The PDK used here is ASAP7 with modified .lib files: the timing, capacitance and power values were changed, while the .lef, .gds and wire RC files are unchanged. All results below are for the modified .lib, and differ from what the original PDK gives.

[config.mk]
export PLATFORM = asap7
export DESIGN_NAME = zbuf_rmw_ctrl_flat
export DESIGN_NICKNAME = d
export VERILOG_FILES = /design/src/rtl/zbuf_rmw_ctrl_if.sv /design/src/rtl/zbuf_rmw_ctrl.sv /design/src/flat_wrapper.sv
export SDC_FILE = /design/constraint.sdc
export NUM_CORES = 1
export LEC_CHECK = 0
export CELL_PAD_IN_SITES_DETAIL_PLACEMENT = 0
export CELL_PAD_IN_SITES_GLOBAL_PLACEMENT = 2
export CORE_UTILIZATION = 38
export CORNER = WC
export CTS_CLUSTER_DIAMETER = 25
export CTS_CLUSTER_SIZE = 14
export DETAILED_ROUTE_END_ITERATION = 16
export DONT_BUFFER_PORTS = 1
export PLACE_DENSITY = 0.87
export SYNTH_ARGS = -nofsm -noshare
export SYNTH_HDL_FRONTEND = slang
export SYNTH_SLANG_ARGS = --single-unit
export WC_NLDM_LIB_FILES = /design/modified/asap7sc7p5t_AO_RVT_SS_nldm_211120.lib /design/modified/asap7sc7p5t_INVBUF_RVT_SS_nldm_220122.lib /design/modified/asap7sc7p5t_OA_RVT_SS_nldm_211120.lib /design/modified/asap7sc7p5t_SIMPLE_RVT_SS_nldm_211120.lib /design/modified/asap7sc7p5t_SEQ_RVT_SS_nldm_220123.lib
[constraint.sdc]
# times in ps, capacitances in fF
create_clock -name clk -period 540 [get_ports clk]
set_clock_uncertainty 5 [all_clocks]
set_input_delay 54 -clock clk [delete_from_list [all_inputs] [get_ports clk]]
set_output_delay 54 -clock clk [all_outputs]
set_load 1 [all_outputs]
[src/rtl/zbuf_rmw_ctrl_if.sv]
// Fragment, clear-control and depth-memory signals of the Z-buffer RMW sequencer.
// Pure wiring; no latency of its own.
// frag_valid/frag_ready carry backpressure; the memory side has no stall.
interface zbuf_rmw_ctrl_if #(
  parameter int ADDR_W = 19
);
  logic              frag_valid;
  logic              frag_ready;
  logic [ADDR_W-1:0] frag_addr;
  logic [17:0]       frag_z;
  logic [15:0]       frag_color;

  logic              clear_req;
  logic              clear_busy;
  logic              clear_done;

  logic [ADDR_W-1:0] mem_addr;
  logic              mem_rden;
  logic [17:0]       mem_rdata_z;
  logic              mem_wren;
  logic [17:0]       mem_wdata_z;
  logic [15:0]       mem_wdata_color;

  // Environment side: shader output, clear requester and the depth memory
  modport master (
    output frag_valid, frag_addr, frag_z, frag_color, clear_req, mem_rdata_z,
    input  frag_ready, clear_busy, clear_done,
    input  mem_addr, mem_rden, mem_wren, mem_wdata_z, mem_wdata_color
  );

  // Sequencer side
  modport slave (
    input  frag_valid, frag_addr, frag_z, frag_color, clear_req, mem_rdata_z,
    output frag_ready, clear_busy, clear_done,
    output mem_addr, mem_rden, mem_wren, mem_wdata_z, mem_wdata_color
  );
endinterface

[src/rtl/zbuf_rmw_ctrl.sv]
// Depth-buffer read-modify-write sequencer with built-in full-frame clear sweep.
// Latency: read strobe 1 cycle after accept, conditional write RD_LAT cycles later.
// frag_ready drops from accept until the fragment's test cycle completes and during clears.
module zbuf_rmw_ctrl #(
  parameter int ADDR_W     = 19,
  parameter int NUM_PIXELS = 307200,
  parameter int RD_LAT     = 2
) (
  input  logic          clk,
  input  logic          reset,
  zbuf_rmw_ctrl_if.slave bus
);

  localparam int WCW = (RD_LAT > 1) ? $clog2(RD_LAT) : 1;
  localparam logic [ADDR_W-1:0] LAST_PIX = ADDR_W'(NUM_PIXELS - 1);

  typedef enum logic [2:0] {IDLE, READ, WAIT, TEST, CLEAR} state_t;

  state_t            state, stateNxt;
  logic [ADDR_W-1:0] clrCnt, clrCntNxt;
  logic [WCW-1:0]    waitCnt, waitCntNxt;
  logic              clearPend, clearPendNxt;
  logic              clearDone, doneNxt;
  logic              loadFrag;
  logic [ADDR_W-1:0] fragAddrQ;
  logic [17:0]       fragZQ;
  logic [15:0]       fragColorQ;
  logic [ADDR_W-1:0] lastAddr, addrOut;
  logic              fragReady;
  logic              rdEn, wrEn, busy;
  logic [17:0]       wrZ;
  logic [15:0]       wrColor;

  // Team float ordering: sign-magnitude, +0 and -0 compare equal; true iff a > b
  function automatic logic zGreater(input logic [17:0] a, input logic [17:0] b);
    logic res;
    res = 1'b0;
    if (a[16:0] == 17'd0 && b[16:0] == 17'd0) begin
      res = 1'b0;
    end else begin
      case ({a[17], b[17]})
        2'b00:   res = (a[16:0] > b[16:0]);
        2'b11:   res = (a[16:0] < b[16:0]);
        2'b01:   res = 1'b1;
        default: res = 1'b0;
      endcase
    end
    return res;
  endfunction

  // State, counters and the clear-pending flag
  always_ff @(posedge clk or posedge reset) begin
    if (reset) begin
      state     <= IDLE;
      clrCnt    <= '0;
      waitCnt   <= '0;
      clearPend <= 1'b0;
      clearDone <= 1'b0;
      lastAddr  <= '0;
    end else begin
      state     <= stateNxt;
      clrCnt    <= clrCntNxt;
      waitCnt   <= waitCntNxt;
      clearPend <= clearPendNxt;
      clearDone <= doneNxt;
      lastAddr  <= addrOut;
    end
  end

  // Fragment capture on handshake
  always_ff @(posedge clk or posedge reset) begin
    if (reset) begin
      fragAddrQ  <= '0;
      fragZQ     <= '0;
      fragColorQ <= '0;
    end else if (loadFrag) begin
      fragAddrQ  <= bus.frag_addr;
      fragZQ     <= bus.frag_z;
      fragColorQ <= bus.frag_color;
    end
  end

  // Next-state and memory-port decode; mem_addr holds its last value when idle
  always_comb begin
    stateNxt     = state;
    clrCntNxt    = clrCnt;
    waitCntNxt   = waitCnt;
    clearPendNxt = clearPend;
    doneNxt      = 1'b0;
    loadFrag     = 1'b0;
    fragReady    = 1'b0;
    rdEn         = 1'b0;
    wrEn         = 1'b0;
    busy         = 1'b0;
    addrOut      = lastAddr;
    wrZ          = '0;
    wrColor      = '0;
    case (state)
      IDLE: begin
        if (bus.clear_req || clearPend) begin
          stateNxt     = CLEAR;
          clrCntNxt    = '0;
          clearPendNxt = 1'b0;
        end else begin
          fragReady = 1'b1;
          if (bus.frag_valid) begin
            loadFrag = 1'b1;
            stateNxt = READ;
          end
        end
      end
      READ: begin
        rdEn    = 1'b1;
        addrOut = fragAddrQ;
        if (bus.clear_req) clearPendNxt = 1'b1;
        if (RD_LAT == 1) begin
          stateNxt = TEST;
        end else begin
          stateNxt   = WAIT;
          waitCntNxt = WCW'(RD_LAT - 1);
        end
      end
      WAIT: begin
        if (bus.clear_req) clearPendNxt = 1'b1;
        if (waitCnt <= WCW'(1)) begin
          stateNxt = TEST;
        end else begin
          waitCntNxt = waitCnt - WCW'(1);
        end
      end
      TEST: begin
        if (bus.clear_req) clearPendNxt = 1'b1;
        wrEn     = zGreater(fragZQ, bus.mem_rdata_z);
        addrOut  = fragAddrQ;
        wrZ      = fragZQ;
        wrColor  = fragColorQ;
        stateNxt = IDLE;
      end
      CLEAR: begin
        wrEn    = 1'b1;
        busy    = 1'b1;
        addrOut = clrCnt;
        if (clrCnt == LAST_PIX) begin
          stateNxt = IDLE;
          doneNxt  = 1'b1;
        end else begin
          clrCntNxt = clrCnt + ADDR_W'(1);
        end
      end
      default: stateNxt = IDLE;
    endcase
  end

  // Ready is masked during reset so every output reads 0 while it is held
  assign bus.frag_ready      = fragReady & ~reset;
  assign bus.mem_rden        = rdEn;
  assign bus.mem_wren        = wrEn;
  assign bus.mem_addr        = addrOut;
  assign bus.mem_wdata_z     = wrZ;
  assign bus.mem_wdata_color = wrColor;
  assign bus.clear_busy      = busy;
  assign bus.clear_done      = clearDone;

endmodule

[src/flat_wrapper.sv]
// flat-port wrapper written by rule: the top's interface ports become plain ports
module zbuf_rmw_ctrl_flat 
#(
  parameter int ADDR_W     = 19,
  parameter int NUM_PIXELS = 307200,
  parameter int RD_LAT     = 2
)
  (clk, reset, bus_frag_valid, bus_frag_addr, bus_frag_z, bus_frag_color, bus_clear_req, bus_mem_rdata_z, bus_frag_ready, bus_clear_busy, bus_clear_done, bus_mem_addr, bus_mem_rden, bus_mem_wren, bus_mem_wdata_z, bus_mem_wdata_color);
  zbuf_rmw_ctrl_if #(.ADDR_W(ADDR_W)) bus_i ();
  input  logic clk;
  input  logic reset;
  input wire logic [$bits(bus_i.frag_valid)-1:0] bus_frag_valid;
  input wire logic [$bits(bus_i.frag_addr)-1:0] bus_frag_addr;
  input wire logic [$bits(bus_i.frag_z)-1:0] bus_frag_z;
  input wire logic [$bits(bus_i.frag_color)-1:0] bus_frag_color;
  input wire logic [$bits(bus_i.clear_req)-1:0] bus_clear_req;
  input wire logic [$bits(bus_i.mem_rdata_z)-1:0] bus_mem_rdata_z;
  output wire logic [$bits(bus_i.frag_ready)-1:0] bus_frag_ready;
  output wire logic [$bits(bus_i.clear_busy)-1:0] bus_clear_busy;
  output wire logic [$bits(bus_i.clear_done)-1:0] bus_clear_done;
  output wire logic [$bits(bus_i.mem_addr)-1:0] bus_mem_addr;
  output wire logic [$bits(bus_i.mem_rden)-1:0] bus_mem_rden;
  output wire logic [$bits(bus_i.mem_wren)-1:0] bus_mem_wren;
  output wire logic [$bits(bus_i.mem_wdata_z)-1:0] bus_mem_wdata_z;
  output wire logic [$bits(bus_i.mem_wdata_color)-1:0] bus_mem_wdata_color;
  assign bus_i.frag_valid = bus_frag_valid;
  assign bus_i.frag_addr = bus_frag_addr;
  assign bus_i.frag_z = bus_frag_z;
  assign bus_i.frag_color = bus_frag_color;
  assign bus_i.clear_req = bus_clear_req;
  assign bus_i.mem_rdata_z = bus_mem_rdata_z;
  assign bus_frag_ready = bus_i.frag_ready;
  assign bus_clear_busy = bus_i.clear_busy;
  assign bus_clear_done = bus_i.clear_done;
  assign bus_mem_addr = bus_i.mem_addr;
  assign bus_mem_rden = bus_i.mem_rden;
  assign bus_mem_wren = bus_i.mem_wren;
  assign bus_mem_wdata_z = bus_i.mem_wdata_z;
  assign bus_mem_wdata_color = bus_i.mem_wdata_color;
  zbuf_rmw_ctrl #(.ADDR_W(ADDR_W), .NUM_PIXELS(NUM_PIXELS), .RD_LAT(RD_LAT)) u_core (.clk(clk), .reset(reset), .bus(bus_i));
endmodule
[asap7_excerpts/config.mk]
# Some lines of asap7/config.mk
# The design's config.mk overrides what is set with ?=.
export DONT_USE_CELLS          = *x1p*_ASAP7* *xp*_ASAP7*
export DONT_USE_CELLS          += SDF* ICG*
export PLACE_DENSITY ?= 0.60
export MIN_ROUTING_LAYER       ?= M2
export MIN_CLK_ROUTING_LAYER   ?= M4
export MAX_ROUTING_LAYER       ?= M7
[asap7_excerpts/tech.lef]
# Some lines of asap7/lef/asap7_tech_1x_201209.lef
LAYER M2
  TYPE ROUTING ;
  DIRECTION HORIZONTAL ;
  WIDTH 0.018 ;
  PITCH 0.045 0.036 ;
END M2
LAYER M3
  TYPE ROUTING ;
  DIRECTION VERTICAL ;
  PITCH 0.036 ;
  WIDTH 0.018 ;
END M3
LAYER M4
  TYPE ROUTING ;
  DIRECTION HORIZONTAL ;
  PITCH 0.048 ;
  WIDTH 0.024 ;
END M4
LAYER M5
  TYPE ROUTING ;
  DIRECTION VERTICAL ;
  PITCH 0.048 ;
  WIDTH 0.024 ;
END M5
LAYER M6
  TYPE ROUTING ;
  DIRECTION HORIZONTAL ;
  PITCH 0.064 ;
  WIDTH 0.032 ;
END M6
LAYER M7
  TYPE ROUTING ;
  DIRECTION VERTICAL ;
  PITCH 0.064 ;
  WIDTH 0.032 ;
  TYPE ROUTING ;
  DIRECTION VERTICAL ;
END M7
# Some lines of asap7/lef/asap7sc7p5t_28_R_1x_220121a.lef
SITE asap7sc7p5t
  CLASS CORE ;
  SIZE 0.054 BY 0.270 ;
END asap7sc7p5t
[asap7_excerpts/setRC.tcl]
# Some lines of asap7/setRC.tcl
# kohm/um and fF/um, for estimates until the routed wires are extracted.
set_layer_rc -layer M2 -resistance 4.62311E-02 -capacitance 1.84542E-01
set_layer_rc -layer M3 -resistance 3.63251E-02 -capacitance 1.53955E-01
set_layer_rc -layer M4 -resistance 2.03083E-02 -capacitance 1.89434E-01
set_layer_rc -layer M5 -resistance 1.93005E-02 -capacitance 1.71593E-01
set_layer_rc -layer M6 -resistance 1.18619E-02 -capacitance 1.76146E-01
set_layer_rc -layer M7 -resistance 1.25311E-02 -capacitance 1.47030E-01
set_wire_rc -signal -resistance 3.23151E-02 -capacitance 1.73323E-01
set_wire_rc -clock -resistance 5.13971E-02 -capacitance 1.44549E-01
[asap7_excerpts/modified/cells.lib]
/* modified .lib (not the original values) */
/* Excerpt of the modified library that the flow read. Cells: for some kinds of gate, the type with
   the most total area after synthesis of the first run. Some cells of the worst setup path after
   layout of the first run are included. Delay tables are given for some arcs of that path, cut to
   the rows and columns near its slews and loads. Where several tables fit an arc's edges, the
   slowest sets its delay; tables that set no delay on this path are left out. The other tables are
   samples, cut to their first index points. Units and nominal conditions, the same in each file,
   are given once. Other cells, attributes and tables are omitted. */
/* /design/modified/asap7sc7p5t_AO_RVT_SS_nldm_211120.lib (modified) */
library (asap7sc7p5t_AO_RVT_SS_nldm_211120) {
  delay_model : table_lookup;
  capacitive_load_unit (1,ff);
  leakage_power_unit : "1pW";
  time_unit : "1ps";
  voltage_unit : "1V";
  nom_voltage : 0.63;
  lu_table_template (delay_template_7x7_x1) {
    variable_1 : input_net_transition;
    variable_2 : total_output_net_capacitance;
  }
  cell (AOI21x1_ASAP7_75t_R) {
    area : 0.11664;
    leakage_power () {
      value : 2821.68;
    }
    pin (Y) {
      direction : output;
      function : "(!A1 * !B) + (!A2 * !B)";
      max_capacitance : 23.04;
      timing () {
        related_pin : "A1";
        timing_sense : negative_unate;
        timing_type : combinational;
        cell_rise (delay_template_7x7_x1) {
          index_1 ("5, 10");
          index_2 ("0.36, 0.72");
          values ( \
            "14.333, 17.2582", \
            "15.7477, 18.6943" \
          );
        }
      }
    }
    pin (A1) {
      direction : input;
      capacitance : 1.32799;
    }
    pin (A2) {
      direction : input;
      capacitance : 1.1421;
    }
    pin (B) {
      direction : input;
      capacitance : 1.37559;
    }
  }
}
/* /design/modified/asap7sc7p5t_INVBUF_RVT_SS_nldm_220122.lib (modified) */
library (asap7sc7p5t_INVBUF_RVT_SS_nldm_211120) {
  lu_table_template (delay_template_7x7_x1) {
    variable_1 : input_net_transition;
    variable_2 : total_output_net_capacitance;
  }
  cell (BUFx2_ASAP7_75t_R) {
    area : 0.0729;
    leakage_power () {
      value : 2432.81;
    }
    pin (Y) {
      direction : output;
      function : "A";
      max_capacitance : 92.16;
      timing () {
        related_pin : "A";
        timing_sense : positive_unate;
        timing_type : combinational;
        cell_rise (delay_template_7x7_x1) {
          index_1 ("5, 10");
          index_2 ("1.44, 2.88, 5.76");
          values ( \
            "16.3528, 19.9022, 26.3748", \
            "17.6238, 21.1892, 27.5952" \
          );
        }
      }
    }
    pin (A) {
      direction : input;
      capacitance : 0.53689;
    }
  }
  cell (INVx1_ASAP7_75t_R) {
    area : 0.04374;
    leakage_power () {
      value : 1343.6;
    }
    pin (Y) {
      direction : output;
      function : "!A";
      max_capacitance : 46.08;
      timing () {
        related_pin : "A";
        timing_sense : negative_unate;
        timing_type : combinational;
        cell_fall (delay_template_7x7_x1) {
          index_1 ("20, 40, 80");
          index_2 ("1.44, 2.88");
          values ( \
            "11.3937, 16.0107", \
            "15.5321, 21.07", \
            "21.2882, 29.0583" \
          );
        }
      }
    }
    pin (A) {
      direction : input;
      capacitance : 0.590341;
    }
  }
}
/* /design/modified/asap7sc7p5t_OA_RVT_SS_nldm_211120.lib (modified) */
library (asap7sc7p5t_OA_RVT_SS_nldm_211120) {
  lu_table_template (delay_template_7x7_x1) {
    variable_1 : input_net_transition;
    variable_2 : total_output_net_capacitance;
  }
  power_lut_template (power_template_7x7_x1) {
    variable_1 : input_transition_time;
    variable_2 : total_output_net_capacitance;
  }
  cell (OA21x2_ASAP7_75t_R) {
    area : 0.10206;
    leakage_power () {
      value : 3294.3;
    }
    pin (Y) {
      direction : output;
      function : "(A1 * B) + (A2 * B)";
      max_capacitance : 92.16;
      internal_power () {
        related_pin : "B";
        when : "(!A1 * A2)";
        rise_power (power_template_7x7_x1) {
          index_1 ("5, 10, 20");
          index_2 ("1.44, 2.88, 5.76");
          values ( \
            "0.0894751, 0.0934057, 0.0970677", \
            "0.0882232, 0.0920153, 0.0957405", \
            "0.0861088, 0.0895427, 0.0932627" \
          );
        }
      }
    }
    pin (A1) {
      direction : input;
      capacitance : 0.636126;
    }
    pin (A2) {
      direction : input;
      capacitance : 0.673226;
    }
    pin (B) {
      direction : input;
      capacitance : 0.659194;
    }
  }
  cell (OA222x2_ASAP7_75t_R) {
    area : 0.17496;
    pin (Y) {
      direction : output;
      function : "(A1 * B1 * C1) + (A1 * B1 * C2) + (A1 * B2 * C1) + (A1 * B2 * C2) + (A2 * B1 * C1) + (A2 * B1 * C2) + (A2 * B2 * C1) + (A2 * B2 * C2)";
      max_capacitance : 92.16;
      timing () {
        related_pin : "A1";
        timing_sense : positive_unate;
        timing_type : combinational;
        when : "(!A2 * !B1 * B2 * !C1 * C2)";
        cell_rise (delay_template_7x7_x1) {
          index_1 ("40, 80, 160, 320");
          index_2 ("1.44, 2.88");
          values ( \
            "51.914, 58.2499", \
            "62.6521, 69.1094", \
            "78.9256, 85.5085", \
            "101.391, 108.683" \
          );
        }
      }
    }
    pin (A1) {
      direction : input;
      capacitance : 0.679146;
    }
    pin (A2) {
      direction : input;
      capacitance : 0.624475;
    }
    pin (B1) {
      direction : input;
      capacitance : 0.623678;
    }
    pin (B2) {
      direction : input;
      capacitance : 0.56996;
    }
    pin (C1) {
      direction : input;
      capacitance : 0.627968;
    }
    pin (C2) {
      direction : input;
      capacitance : 0.590672;
    }
  }
  cell (OAI21x1_ASAP7_75t_R) {
    area : 0.11664;
    pin (Y) {
      direction : output;
      function : "(!A1 * !A2) + (!B)";
      max_capacitance : 46.08;
      timing () {
        related_pin : "A2";
        timing_sense : negative_unate;
        timing_type : combinational;
        cell_rise (delay_template_7x7_x1) {
          index_1 ("20, 40");
          index_2 ("5.76, 11.52");
          values ( \
            "46.4887, 79.7003", \
            "51.0908, 84.3233" \
          );
        }
      }
    }
    pin (A1) {
      direction : input;
      capacitance : 1.27502;
    }
    pin (A2) {
      direction : input;
      capacitance : 1.08422;
    }
    pin (B) {
      direction : input;
      capacitance : 1.44777;
    }
  }
}
/* /design/modified/asap7sc7p5t_SIMPLE_RVT_SS_nldm_211120.lib (modified) */
library (asap7sc7p5t_SIMPLE_RVT_SS_nldm_211120) {
  lu_table_template (delay_template_7x7_x1) {
    variable_1 : input_net_transition;
    variable_2 : total_output_net_capacitance;
  }
  power_lut_template (power_template_7x7_x1) {
    variable_1 : input_transition_time;
    variable_2 : total_output_net_capacitance;
  }
  cell (AND3x1_ASAP7_75t_R) {
    area : 0.08748;
    leakage_power () {
      value : 2774.35;
    }
    pin (Y) {
      direction : output;
      function : "(A * B * C)";
      max_capacitance : 46.08;
      timing () {
        related_pin : "A";
        timing_sense : positive_unate;
        timing_type : combinational;
        cell_rise (delay_template_7x7_x1) {
          index_1 ("5, 10");
          index_2 ("0.72, 1.44, 2.88");
          values ( \
            "19.7414, 23.3327, 29.563", \
            "20.4866, 24.0567, 30.3048" \
          );
        }
      }
    }
    pin (A) {
      direction : input;
      capacitance : 0.718755;
    }
    pin (B) {
      direction : input;
      capacitance : 0.669584;
    }
    pin (C) {
      direction : input;
      capacitance : 0.668549;
    }
  }
  cell (MAJx2_ASAP7_75t_R) {
    area : 0.13122;
    leakage_power () {
      value : 3605.47;
    }
    pin (Y) {
      direction : output;
      function : "(A * B) + (A * C) + (B * C)";
      max_capacitance : 92.16;
      timing () {
        related_pin : "A";
        timing_sense : positive_unate;
        timing_type : combinational;
        cell_rise (delay_template_7x7_x1) {
          index_1 ("5, 10, 20");
          index_2 ("1.44, 2.88");
          values ( \
            "35.8323, 42.4874", \
            "37.556, 44.1926", \
            "41.1687, 47.7908" \
          );
        }
      }
    }
    pin (A) {
      direction : input;
      capacitance : 0.772673;
    }
    pin (B) {
      direction : input;
      capacitance : 1.45426;
    }
    pin (C) {
      direction : input;
      capacitance : 1.22684;
    }
  }
  cell (NAND2x1_ASAP7_75t_R) {
    area : 0.08748;
    leakage_power () {
      value : 1805.22;
    }
    pin (Y) {
      direction : output;
      function : "(!A) + (!B)";
      max_capacitance : 46.08;
      timing () {
        related_pin : "A";
        timing_sense : negative_unate;
        timing_type : combinational;
        cell_rise (delay_template_7x7_x1) {
          index_1 ("5, 10, 20");
          index_2 ("0.72, 1.44");
          values ( \
            "17.0587, 22.4678", \
            "18.9325, 24.388", \
            "22.9641, 28.3865" \
          );
        }
      }
      internal_power () {
        related_pin : "B";
        rise_power (power_template_7x7_x1) {
          index_1 ("5, 10, 20");
          index_2 ("0.72, 1.44");
          values ( \
            "0.142447, 0.146903", \
            "0.136597, 0.142176", \
            "0.132054, 0.135063" \
          );
        }
      }
    }
    pin (A) {
      direction : input;
      capacitance : 1.07288;
    }
    pin (B) {
      direction : input;
      capacitance : 1.07236;
    }
  }
  cell (NOR2x1_ASAP7_75t_R) {
    area : 0.08748;
    leakage_power () {
      value : 1623.04;
    }
    pin (Y) {
      direction : output;
      function : "(!A * !B)";
      max_capacitance : 46.08;
      timing () {
        related_pin : "A";
        timing_sense : negative_unate;
        timing_type : combinational;
        cell_rise (delay_template_7x7_x1) {
          index_1 ("5, 10, 20");
          index_2 ("0.72, 1.44, 2.88");
          values ( \
            "16.0364, 21.384, 31.9625", \
            "17.9133, 23.3006, 33.9226", \
            "21.1625, 26.5901, 37.2767" \
          );
        }
      }
    }
    pin (A) {
      direction : input;
      capacitance : 1.10944;
    }
    pin (B) {
      direction : input;
      capacitance : 1.12767;
    }
  }
  cell (OR3x1_ASAP7_75t_R) {
    area : 0.08748;
    leakage_power () {
      value : 1610.33;
    }
    pin (Y) {
      direction : output;
      function : "(A) + (B) + (C)";
      max_capacitance : 46.08;
    }
    pin (A) {
      direction : input;
      capacitance : 0.598605;
    }
    pin (B) {
      direction : input;
      capacitance : 0.556884;
    }
    pin (C) {
      direction : input;
      capacitance : 0.557452;
    }
  }
  cell (OR4x1_ASAP7_75t_R) {
    area : 0.10206;
    pin (Y) {
      direction : output;
      function : "(A) + (B) + (C) + (D)";
      max_capacitance : 46.08;
      timing () {
        related_pin : "B";
        timing_sense : positive_unate;
        timing_type : combinational;
        cell_fall (delay_template_7x7_x1) {
          index_1 ("20, 40, 80, 160");
          index_2 ("2.88, 5.76");
          values ( \
            "54.4942, 67.0321", \
            "57.5034, 70.058", \
            "63.5518, 76.1227", \
            "72.6011, 85.6455" \
          );
        }
      }
    }
    pin (A) {
      direction : input;
      capacitance : 0.603847;
    }
    pin (B) {
      direction : input;
      capacitance : 0.555769;
    }
    pin (C) {
      direction : input;
      capacitance : 0.55138;
    }
    pin (D) {
      direction : input;
      capacitance : 0.572191;
    }
  }
  cell (OR5x1_ASAP7_75t_R) {
    area : 0.11664;
    pin (Y) {
      direction : output;
      function : "(A) + (B) + (C) + (D) + (E)";
      max_capacitance : 46.08;
      timing () {
        related_pin : "A";
        timing_sense : positive_unate;
        timing_type : combinational;
        cell_fall (delay_template_7x7_x1) {
          index_1 ("40, 80");
          index_2 ("2.88, 5.76, 11.52");
          values ( \
            "62.445, 75.9818, 99.1687", \
            "69.7693, 83.355, 106.551" \
          );
        }
      }
    }
    pin (A) {
      direction : input;
      capacitance : 0.526533;
    }
    pin (B) {
      direction : input;
      capacitance : 0.473866;
    }
    pin (C) {
      direction : input;
      capacitance : 0.472181;
    }
    pin (D) {
      direction : input;
      capacitance : 0.473577;
    }
    pin (E) {
      direction : input;
      capacitance : 0.51412;
    }
  }
  cell (TIEHIx1_ASAP7_75t_R) {
    area : 0.04374;
    leakage_power () {
      value : 2.7423;
    }
    pin (H) {
      direction : output;
      function : "1";
    }
  }
  cell (XOR2x2_ASAP7_75t_R) {
    area : 0.16038;
    leakage_power () {
      value : 3916.92;
    }
    pin (Y) {
      direction : output;
      function : "(A * !B) + (!A * B)";
      max_capacitance : 92.16;
      timing () {
        related_pin : "A";
        timing_sense : positive_unate;
        timing_type : combinational;
        when : "!B";
        cell_rise (delay_template_7x7_x1) {
          index_1 ("5, 10, 20");
          index_2 ("1.44, 2.88, 5.76");
          values ( \
            "21.7057, 25.7177, 32.6303", \
            "22.6628, 26.6662, 33.5739", \
            "24.3116, 28.3148, 35.2114" \
          );
        }
      }
    }
    pin (A) {
      direction : input;
      capacitance : 0.940453;
    }
    pin (B) {
      direction : input;
      capacitance : 1.00028;
    }
  }
}
/* /design/modified/asap7sc7p5t_SEQ_RVT_SS_nldm_220123.lib (modified) */
library (asap7sc7p5t_SEQ_RVT_SS_nldm_220123) {
  lu_table_template (delay_template_7x7) {
    variable_1 : input_net_transition;
    variable_2 : total_output_net_capacitance;
  }
  power_lut_template (passive_power_template_7x1) {
    variable_1 : input_transition_time;
  }
  cell (DFFASRHQNx1_ASAP7_75t_R) {
    area : 0.37908;
    leakage_power () {
      value : 4925.4;
    }
    pin (QN) {
      direction : output;
      function : "IQN";
      max_capacitance : 46.08;
      timing () {
        related_pin : "CLK";
        timing_sense : non_unate;
        timing_type : rising_edge;
        cell_fall (delay_template_7x7) {
          index_1 ("20, 40, 80");
          index_2 ("2.88, 5.76");
          values ( \
            "100.678, 119.58", \
            "107.039, 125.928", \
            "117.208, 136.116" \
          );
        }
      }
    }
    pin (CLK) {
      direction : input;
      capacitance : 0.594555;
      internal_power () {
        when : "(!D * !RESETN * !SETN * !QN)";
        rise_power (passive_power_template_7x1) {
          index_1 ("5, 10, 20");
          values ( \
            "0.244108, 0.2423, 0.239437" \
          );
        }
      }
    }
    pin (D) {
      direction : input;
      capacitance : 0.723101;
    }
    pin (RESETN) {
      direction : input;
      capacitance : 0.964514;
    }
    pin (SETN) {
      direction : input;
      capacitance : 1.40618;
    }
    ff (IQN,IQNN) {
      clear : "!SETN";
      clocked_on : "CLK";
      next_state : "!D";
      preset : "!RESETN";
    }
  }
}
Results with the modified .lib:
# After elaboration in Yosys (flattened, before gate mapping)
# Cells that the tools add are included.
[totals]
regBits = 96
inputBits = 75
out_inout_bits = 58
elab_cells = 63
[classes]
add_sub_neg = 1
order_cmp = 2
n_eq_ne = 12
mux = 25
n_bitwise = 2
reduce_logical = 13
[op_table]
columns = ["op", "count"]
rows = [
  ["case mux 19 bit (2 select lines)", 2],
  ["two-way mux 19 bit", 2],
  ["logical NOT 17 bit", 2],
  ["adder 19 x 1 -> 19 bit (second input constant)", 1],
  ["== test 19 bit (second input constant)", 1],
  ["two-way mux 18 bit", 1],
  ["> comparator 17 bit", 1],
  ["< comparator 17 bit", 1],
  ["two-way mux 16 bit", 1],
  ["two-way mux 1 bit", 12],
  ["case mux 3 bit (4 select lines)", 1],
  ["two-way mux 3 bit", 3],
  ["== test 3 x 2 -> 1 bit (second input constant)", 2],
  ["inequality test 2 x 1 -> 1 bit (second input constant)", 3],
  ["AND reduction 3 bit", 2],
  ["case mux 1 bit (2 select lines)", 2],
  ["nonzero test 2 bit", 2],
  ["== test 3 x 1 -> 1 bit (second input constant)", 1],
  ["== test 3 bit (second input constant)", 1],
  ["logical NOT 3 bit", 1],
  ["inequality test 3 x 2 -> 1 bit (second input constant)", 1],
  ["case mux 1 bit (3 select lines)", 1],
  ["OR reduction 3 bit", 1],
  ["== test 2 x 1 -> 1 bit (second input constant)", 1],
  ["9 further kinds", 9],
]

# Longest topological paths before layout
# Gate-level depths: netlist of the first run.
[depth]
ltp_word = 4
mapped_depth = 9
depth_no_buf = 8

# Least setup slack after synthesis of the first run
# Ideal clock, no wire load.
[synth_timing]
path_type = "input-to-output"
startpoint = "in reset"
endpoint = "out bus_frag_ready"
t_arrival_ps = 519.6
slack_ps = -38.6
cell_stages = 2
n_path_buf = 0
cell_sequence = "INVx1 AND2x2"
[synth_between]
elab_chain_len = 2
[synth_rtl]
columns = ["element", "line", "text"]
rows = [
  ["start: declaration", "flat_wrapper.sv:11", "input logic reset;"],
  ["inverter 1 bit", "zbuf_rmw_ctrl.sv:155", "assign bus.frag_ready = fragReady & ~reset;"],
  ["bitwise AND 1 bit", "zbuf_rmw_ctrl.sv:155", ""],
  ["end: declaration", "flat_wrapper.sv:18", "output wire logic [$bits(bus_i.frag_ready)-1:0] bus_frag_ready;"],
]
# No other way between the ends.

# Use of the excerpt's cells after synthesis of the first run
[synth_cell_usage]
columns = ["lib_cell", "count", "total_area_um2"]
rows = [
  ["DFFASRHQNx1", 96, 36.392],
  ["OA21x2", 56, 5.715],
  ["NAND2x1", 63, 5.511],
  ["NOR2x1", 39, 3.412],
  ["OAI21x1", 28, 3.266],
  ["XOR2x2", 16, 2.566],
  ["BUFx2", 35, 2.552],
  ["AND3x1", 12, 1.050],
  ["OR3x1", 11, 0.962],
  ["INVx1", 19, 0.831],
  ["OR4x1", 8, 0.816],
  ["AOI21x1", 5, 0.583],
  ["OR5x1", 4, 0.467],
  ["OA222x2", 1, 0.175],
  ["MAJx2", 1, 0.131],
  ["TIEHIx1", 1, 0.044],
  ["other types (22)", 84, 10.031],
  ["all cells", 479, 74.504],
]

# Cell delays on the worst setup path of the routed design of the first run
# Loads are pin plus wire capacitance. Wire resistance can move a delay away from a plain table lookup.
[layout_launch]
path_type = "reg-to-output"
launch_clock_arrival_ps = 66.2
[layout_path_arcs]
columns = ["lib_cell", "arc", "edge_in_out", "input_wire_delay_ps", "input_transition_ps", "load_cap_fF", "arc_delay_ps"]
rows = [
  ["DFFASRHQNx1", "CLK to QN", "rise to fall", 0.0, 35.5, 4.67, 117.1],
  ["OR5x1", "A to Y", "fall to fall", 0.4, 74.3, 4.00, 73.8],
  ["OR4x1", "B to Y", "fall to fall", 0.5, 47.0, 3.21, 59.9],
  ["OAI21x1", "A2 to Y", "fall to rise", 0.2, 36.8, 8.30, 64.5],
  ["OA222x2", "A1 to Y", "rise to rise", 0.8, 120.5, 0.78, 67.9],
  ["INVx1", "A to Y", "rise to fall", 0.1, 20.0, 2.44, 14.4],
]
[layout_capture]
t_arrival_ps = 466.2
required_time_ps = 481.0
slack_ps = 14.8

Results with the modified .lib:
==> results of run 1 <==
==> metrics by stage <==
stage	worst slack [ps]	setup TNS [ps]	area, um^2	hold slack [ps]	power, W
2_1_floorplan	118.1	0	78.67	62.88	0.0001567
6_report	14.80	0	89.48	2.921	0.0002710
5_1_grt	-4.590	-4.590	89.48	-0.8970	0.0002795
3_3_place_gp	66.80	0	79.88	45.25	0.0001572
4_1_cts	4.074	0	86.82	0.01062	0.0002713
3_5_place_dp	59.93	0	79.88	45.78	0.0001574
==> report_power, final <==
group / switching, W / internal, W / total, W
Combinational: 0.0000139 / 0.00000672 / 0.0000216
Clock: 0.0000726 / 0.0000378 / 0.000111
Sequential: 0 / 0.000139 / 0.000139
Total: 0.0000865 / 0.000183 / 0.000271
==> what timing repair did <==
action,in CTS,in global routing
hold endpoints to repair,80,34
setup endpoints to repair,0,20
hold buffers,59,34
setup buffers,0,2
gates resized for setup,0,1
==> path summary, 6_finish.rpt <==
kind                                     from                  end  slack [ps]  cells after the start
setup / recovery             u_core.clrCnt[2]     bus_mem_addr[17]          15                      5
hold / removal                 bus_frag_z[13]    u_core.fragZQ[13]           3                      2
setup reg to reg             u_core.clrCnt[2]     u_core.clrCnt[7]          58                      6
hold reg to reg            u_core.lastAddr[9]   u_core.lastAddr[9]          72                      1
max in group asynchronous               reset  u_core.lastAddr[10]         440                      3
min in group asynchronous               reset      u_core.state[1]          25                      3
==> critical path: cells and delay by family, from the launching register on <==
family,cells,cell delay [ps]
flip-flops,1,117
AO/OA/AOI/OAI,2,132
AND/OR/NAND/NOR,2,134
buffers and inverters,1,14
==> cell families (layout without fill, tap and decap cells) <==
| group | count (synthesis) | after routing | share of synthesized area, % |
|---|---|---|---|
| other | 1 | 96 | 0.05871 |
| DFF | 96 | 96 | 48.85 |
| AOI/OAI and AO/OA | 131 | 131 | 20.35 |
| xor gates and xnor gates | 18 | 18 | 3.894 |
| buffers and inverters | 58 | 144 | 5.108 |
| adders and majority gates | 1 | 1 | 0.1761 |
| and+or+nand+nor | 174 | 174 | 21.57 |
==> final cells by class <==
type	count	area [um^2]	area share [%]
sequential	96	36.39	40.67
clock inverter	4	0.8165	0.9125
multi-input combinational	324	34.26	38.29
tap	102	2.974	3.324
timing repair buffer	107	8.004	8.946
clock buffer	12	1.823	2.037
inverter	21	1.006	1.124
tie	96	4.199	4.693
==> per-layer routing <==
| metal | wire length (um) | part of all wire (%) |
|---|---|---|
| M3 | 738 | 47 |
| M4 | 134 | 8.6 |
| M2 | 594 | 38 |
| M5 | 97 | 6.2 |
| M6 | 0 | 0 |
| M7 | 0 | 0 |
==> placed cells by master (no fill, tap or decap), types with 2 or more instances in the layout <==
cell type      n
OA22x2        22
AOI211x1       2
INVx3          2
NAND2x1       63
XOR2x2        16
DFFASRHQNx1   96
BUFx3          2
AOI21x1        5
AND4x1        10
INVx1         18
OA21x2        56
OAI22x1        4
OR3x1         11
BUFx4          9
AND3x1        12
AO21x2         4
NOR2x1        39
TIEHIx1       96
BUFx2        101
OR5x1          4
OAI21x1       28
BUFx12         2
AND2x2        11
AO21x1         6
OR3x2          2
NAND3x1        2
AND5x1         4
OR4x1          8
OA211x2        2
CKINVDCx8      2
OR2x2          4
BUFx5          4
==> flip-flops by register name (all words and copies together) (netlist names) <==
signal / count
u_core.lastAddr: 19
u_core.fragColorQ: 16
u_core.clrCnt: 19
u_core.clearPend: 1
u_core.fragAddrQ: 19
u_core.fragZQ: 18
u_core.bus.clear_done: 1
u_core.state: 3
==> summary.txt, run 1 <==
Run status
  • Status: completed

STA
  • Slew Limit Fails: 0
  • Tcrit/Tclk final: a little over nine tenths
  • Worst Max-Slew Pin Slew: roughly 200 ps
  • Final setup violation count: 0
  • FMAX: around 1900 MHz
  • Worst slew margin: 36.54%
  • Endpoints failing hold: 0
  • Post-layout min period: about 530 ps
  • RSZ-0062 raised after global routing: yes

Synthesis
  • Area leader, netlist: DFFASRHQNx1
  • Yosys reg bits: between 90 and 100
  • Post-synth design cell area: roughly 75 um^2
  • Sequential element share of the synthesized area: about half
  • Synth top cells by count: DFFASRHQNx1 (96), NAND2x1 (63), OA21x2 (56)
  • Most numerous cell in the Yosys netlist: DFFASRHQNx1
  • Synth Area per Inst: ~0.16 um^2
  • YS warnings: 1
  • Post-synthesis async set-or-reset flop share: 100.0%
  • Post-Synthesis Cells: about 480
  • Distinct cells, synth: 38
  • Synth top area share: 48.85%
  • Synth top area cells: DFFASRHQNx1 (49%), OA21x2 (7.7%), NAND2x1 (7.4%), NOR2x1 (4.6%), OAI21x1 (4.4%)
  • Top FF cell, synth: DFFASRHQNx1

Global routing
  • M4 Resource Use GR: 2.556%
  • Vias in the first global route: slightly below 5k
  • Global route hottest layer: M2
  • Grt M3 use: between 10% and 20%
  • Total Routing Usage GR: ~7.4%
  • Global-route wire length before repair: between 2000 and 2500 um
  • Global-route track usage on M2: 16.36%
  • GRT overflow: 0
  • Largest net degree at the start of global routing: 71

Floorplanning
  • # IOs: 133
  • Row count: 51
  • Core Box Area: 191.8 um^2
  • Die Height: between 15 and 20 um
  • Die ar.: ~260 um^2
  • Initial Util: 38.84%
  • Die W: between 15 and 20 um

Routing
  • DR vias/cell: 6.748
  • Aggregate routed wire length: about 1600 um
  • First-pass DRT Iterations: 4
  • Detailed-route via count: roughly 5.1k
  • Initial DRC count: 148
  • DRC violations left: 0
  • Routed WL per cell: ~2.1 um
  • Routed Antenna Nets: 0

CTS
  • CTS clk-pin slew, worst paths: between 30 and 40 ps
  • Clock latency on the worst-skew pair: about 66 ps
  • CTS root buf: BUFx4
  • CTS buffer count: 9
  • H-tree levels: 3
  • Clock Path Buffers: 2
  • Clk sinks: 96
  • CTS tree: built

Setup path
  • Setup CP Type: reg2out
  • Crit path cell chain: OR5x1 -> OR4x1 -> OAI21x1 -> OA222x2 -> INVx1
  • CP required: between 400 and 500 ps
  • Worst Setup Start Kind: flip-flop
  • Slowest stage cell on the critical path: DFFASRHQNx1
  • WP data arrival: roughly 470 ps
  • Crit-path max FO: 10
  • Crit end category: output port
  • Slowest stage delay, CP: ~120 ps

Placed design
  • Port Buf Inserts: 0
  • HPWL after DPL: about 1100 um
  • Routability cong.: approximately 0.57
  • Placed cells: ~650

Power and ir drop
  • P per Cell Area: 3028 mW/mm^2
  • Leak: ~1400 nW
  • Peak supply drop: roughly 1.1 mV

Min path
  • Worst min path class: in2reg

Finish
  • Area Overhead vs Synth: 20.10%
  • Final core occ: a little under half
  • # diodes: 0
  • Post-Layout Cell Count: ~760
  • Nets: 730
  • Share of cells above drive strength 1: 37.88%
  • Fill cell count: about 940

Job
  • Max_cap viols: 0
(Power assumes the default switching activity.)
==> inputs of run 2 (changes only) <==
--- a/config.mk
+++ b/config.mk
@@ -7,13 +7,14 @@
 export LEC_CHECK = 0
 export CELL_PAD_IN_SITES_DETAIL_PLACEMENT = 0
 export CELL_PAD_IN_SITES_GLOBAL_PLACEMENT = 2
-export CORE_UTILIZATION = 38
+export CORE_UTILIZATION = 39
 export CORNER = WC
+export CTS_BUF_LIST = BUFx8_ASAP7_75t_R
 export CTS_CLUSTER_DIAMETER = 25
 export CTS_CLUSTER_SIZE = 14
 export DETAILED_ROUTE_END_ITERATION = 16
 export DONT_BUFFER_PORTS = 1
-export PLACE_DENSITY = 0.87
+export PLACE_DENSITY = 0.88
 export SYNTH_ARGS = -nofsm -noshare
 export SYNTH_HDL_FRONTEND = slang
 export SYNTH_SLANG_ARGS = --single-unit
Results with the modified .lib:
==> summary.txt, run 2 (synthesis results as in run 1) <==
Run status
  • Status: completed

Floorplanning
  • Die W: 15.82 um (-1.1%)
  • Core Box Area: 185.9 um^2 (-3.1%)
  • # IOs: 133 (unchanged)
  • Die ar.: 250.3 um^2 (-2.2%)
  • Row count: 50 (-2.0%)
  • Initial Util: 40.08% (+1.2 points)
  • Die Height: 15.82 um (-1.1%)

Global routing
  • Global-route track usage on M2: 15.84% (-0.51 points)
  • M4 Resource Use GR: 3.530% (+0.97 points)
  • Vias in the first global route: 4440 (-7.9%)
  • Global-route wire length before repair: 2357 um (-3.6%)
  • Total Routing Usage GR: 7.458% (+0.11 points)
  • GRT overflow: 0 (unchanged)
  • Largest net degree at the start of global routing: 70 (-1.4%)
  • Global route hottest layer: M2
  • Grt M3 use: 14.05% (+0.42 points)

Setup path
  • Crit-path max FO: 9 (-1)
  • WP data arrival: 457 ps (-9 ps)
  • CP required: 481 ps (about the same)
  • Worst flop-to-flop path startpoint: u_core.clrCnt[2]
  • Crit path cell chain: OR5x1 -> OR4x1 -> OAI21x1 -> OA222x2 -> INVx1
  • Slowest stage cell on the critical path: DFFASRHQNx1
  • Family with the most delay on the worst path: simple AND/OR/NAND/NOR gates
  • Worst Setup Start Kind: flip-flop
  • CP Launch Point: u_core.clrCnt[2]
  • CP Buf/Inv Count: 1 (unchanged)
  • Slowest stage delay, CP: 113 ps (-4 ps)
  • Crit end category: output port
  • Setup CP Type: reg2out

CTS
  • CTS clk-pin slew, worst paths: 23 ps (-14 ps)
  • Clock latency on the worst-skew pair: 54 ps (-12 ps)
  • Clk sinks: 96 (unchanged)
  • Post-CTS Resized: 0 (unchanged)
  • CTS tree: built
  • Post-CTS Setup Inserts: 0 (unchanged)
  • CTS buffer count: 9 (unchanged)
  • CTS root buf: BUFx8
  • Clock Path Buffers: 2 (unchanged)
  • H-tree levels: 3 (unchanged)

STA
  • Worst slew margin: 27.22% (-9.3 points)
  • Worst Max-Slew Pin Slew: 232.9 ps (+29.82 ps)
  • RSZ-0062 raised after global routing: no
  • Post-layout min period: 515.9 ps (-9.330 ps)
  • Endpoints failing hold: 0 (unchanged)
  • Tcrit/Tclk final: 95.53% (-1.7 points)
  • PnR worst setup slack: 24.13 ps (+9.330 ps)
  • FMAX: 1938 MHz (+1.8%)
  • Slew Limit Fails: 0 (unchanged)
  • Total Neg Setup Slack: 0 ps (unchanged)
  • Final setup violation count: 0 (unchanged)

Routing
  • Aggregate routed wire length: 1520 um (-2.8%)
  • Routed Antenna Nets: 0 (unchanged)
  • First-pass DRT Iterations: 4 (unchanged)
  • Detailed-route via count: 4909 (-4.5%)
  • DR vias/cell: 6.983 (+3.5%)
  • Routed WL per cell: 2.162 um (+5.3%)
  • Initial DRC count: 117 (-21%)
  • DRC violations left: 0 (unchanged)

Power and ir drop
  • Peak supply drop: 1.269 mV (+19%)
  • P per Cell Area: 3191 mW/mm^2 (+5.4%)
  • Leak: 1304 nW (-5.0%)

Job
  • Max_cap viols: 0 (unchanged)

Finish
  • Nets: 673 (-7.8%)
  • Area Overhead vs Synth: 15.28%
  • Fill cell count: 897 (-4.3%)
  • # diodes: 0 (unchanged)
  • Share of cells above drive strength 1: 32.01% (-5.9 points)
  • Top flop regs: u_core.clrCnt x19, u_core.fragAddrQ x19, u_core.lastAddr x19
  • Most frequent cells in the layout: DFFASRHQNx1 (96), TIEHIx1 (96), NAND2x1 (63), OA21x2 (56), BUFx2 (45)

Min path
  • Worst min path class: in2reg
  • HP Start: bus_frag_color[8]

Placed design
  • Port Buf Inserts: 0 (unchanged)
  • Routability cong.: 0.5920 (+3.5%)
  • HPWL after DPL: 1116 um (+0.34%)
  • Worst slack, placed: 57.68 ps (-2.257 ps)
run 2: cell types whose count changed in the layout (fill, tap and decap cells not counted), sizes merged:
cell	previous run	this run
CKINVDC	2	4
INV	23	24
BUF	119	59
run 2: routing by layer:
layer	share of wire, %	wire length, um
M7	0	0
M6	0	0
M5	6.2	94
M4	12	176
M3	47	719
M2	35	529
run 2: metrics by stage:
stage / std cells / total power [W] / hold WS [ps] / instance area (um^2) / util, %
2_1_floorplan: 574 / 0.0001567 / 62.88 / 78.67 / -
3_3_place_gp: 649 / 0.0001572 / 45.00 / 79.81 / 42.93
3_5_place_dp: 649 / 0.0001574 / 46.04 / 79.81 / 42.93
4_1_cts: 668 / 0.0002736 / 0.2618 / 83.34 / 44.83
5_1_grt: 703 / 0.0002824 / 0.002741 / 85.89 / 46.20
6_report: 703 / 0.0002741 / 2.554 / 85.89 / 46.20
run 2: final cells by class:
type / count / area, um^2 / share of cell area, %
tie cells: 96 / 4.199 / 4.889
flip-flops and latches: 96 / 36.39 / 42.37
repair buffers: 50 / 3.805 / 4.430
well taps: 100 / 2.916 / 3.395
multi-input cells: 324 / 34.26 / 39.89
clock inverters: 7 / 1.735 / 2.020
clock buffers: 9 / 1.575 / 1.833
inverters: 21 / 1.006 / 1.171
run 2: worst register-to-register path, stage by stage, from the launching register on:
cell and delay (ps):
DFFASRHQNx1 113, OR5x1 79, OR4x1 62, OAI21x1 66, AO21x2 83, OR3x1 27, AND3x2 25
run 2: path summary, 6_finish.rpt:
kind                                               to  slack (ps)  cells after the start
min in group asynchronous       u_core.fragColorQ[14]          14                      3
max in group asynchronous         u_core.lastAddr[12]         347                      4
worst max register to register       u_core.clrCnt[7]          54                      6
worst min register to register     u_core.lastAddr[0]          73                      1
worst max-delay path                 bus_mem_addr[17]          24                      5
worst min-delay path             u_core.fragColorQ[8]           3                      1
run 2: power breakdown:
part,switching [W],internal [W]
Combinational,0.0000124,0.00000426
Sequential,0,0.000139
Clock,0.0000804,0.0000362
Total,0.0000928,0.000180
run 2: what timing repair did:
action,4_1_cts,5_1_grt
hold buffers,3,35
endpoints found under the setup margin,0,0
endpoints found under the hold margin,29,36
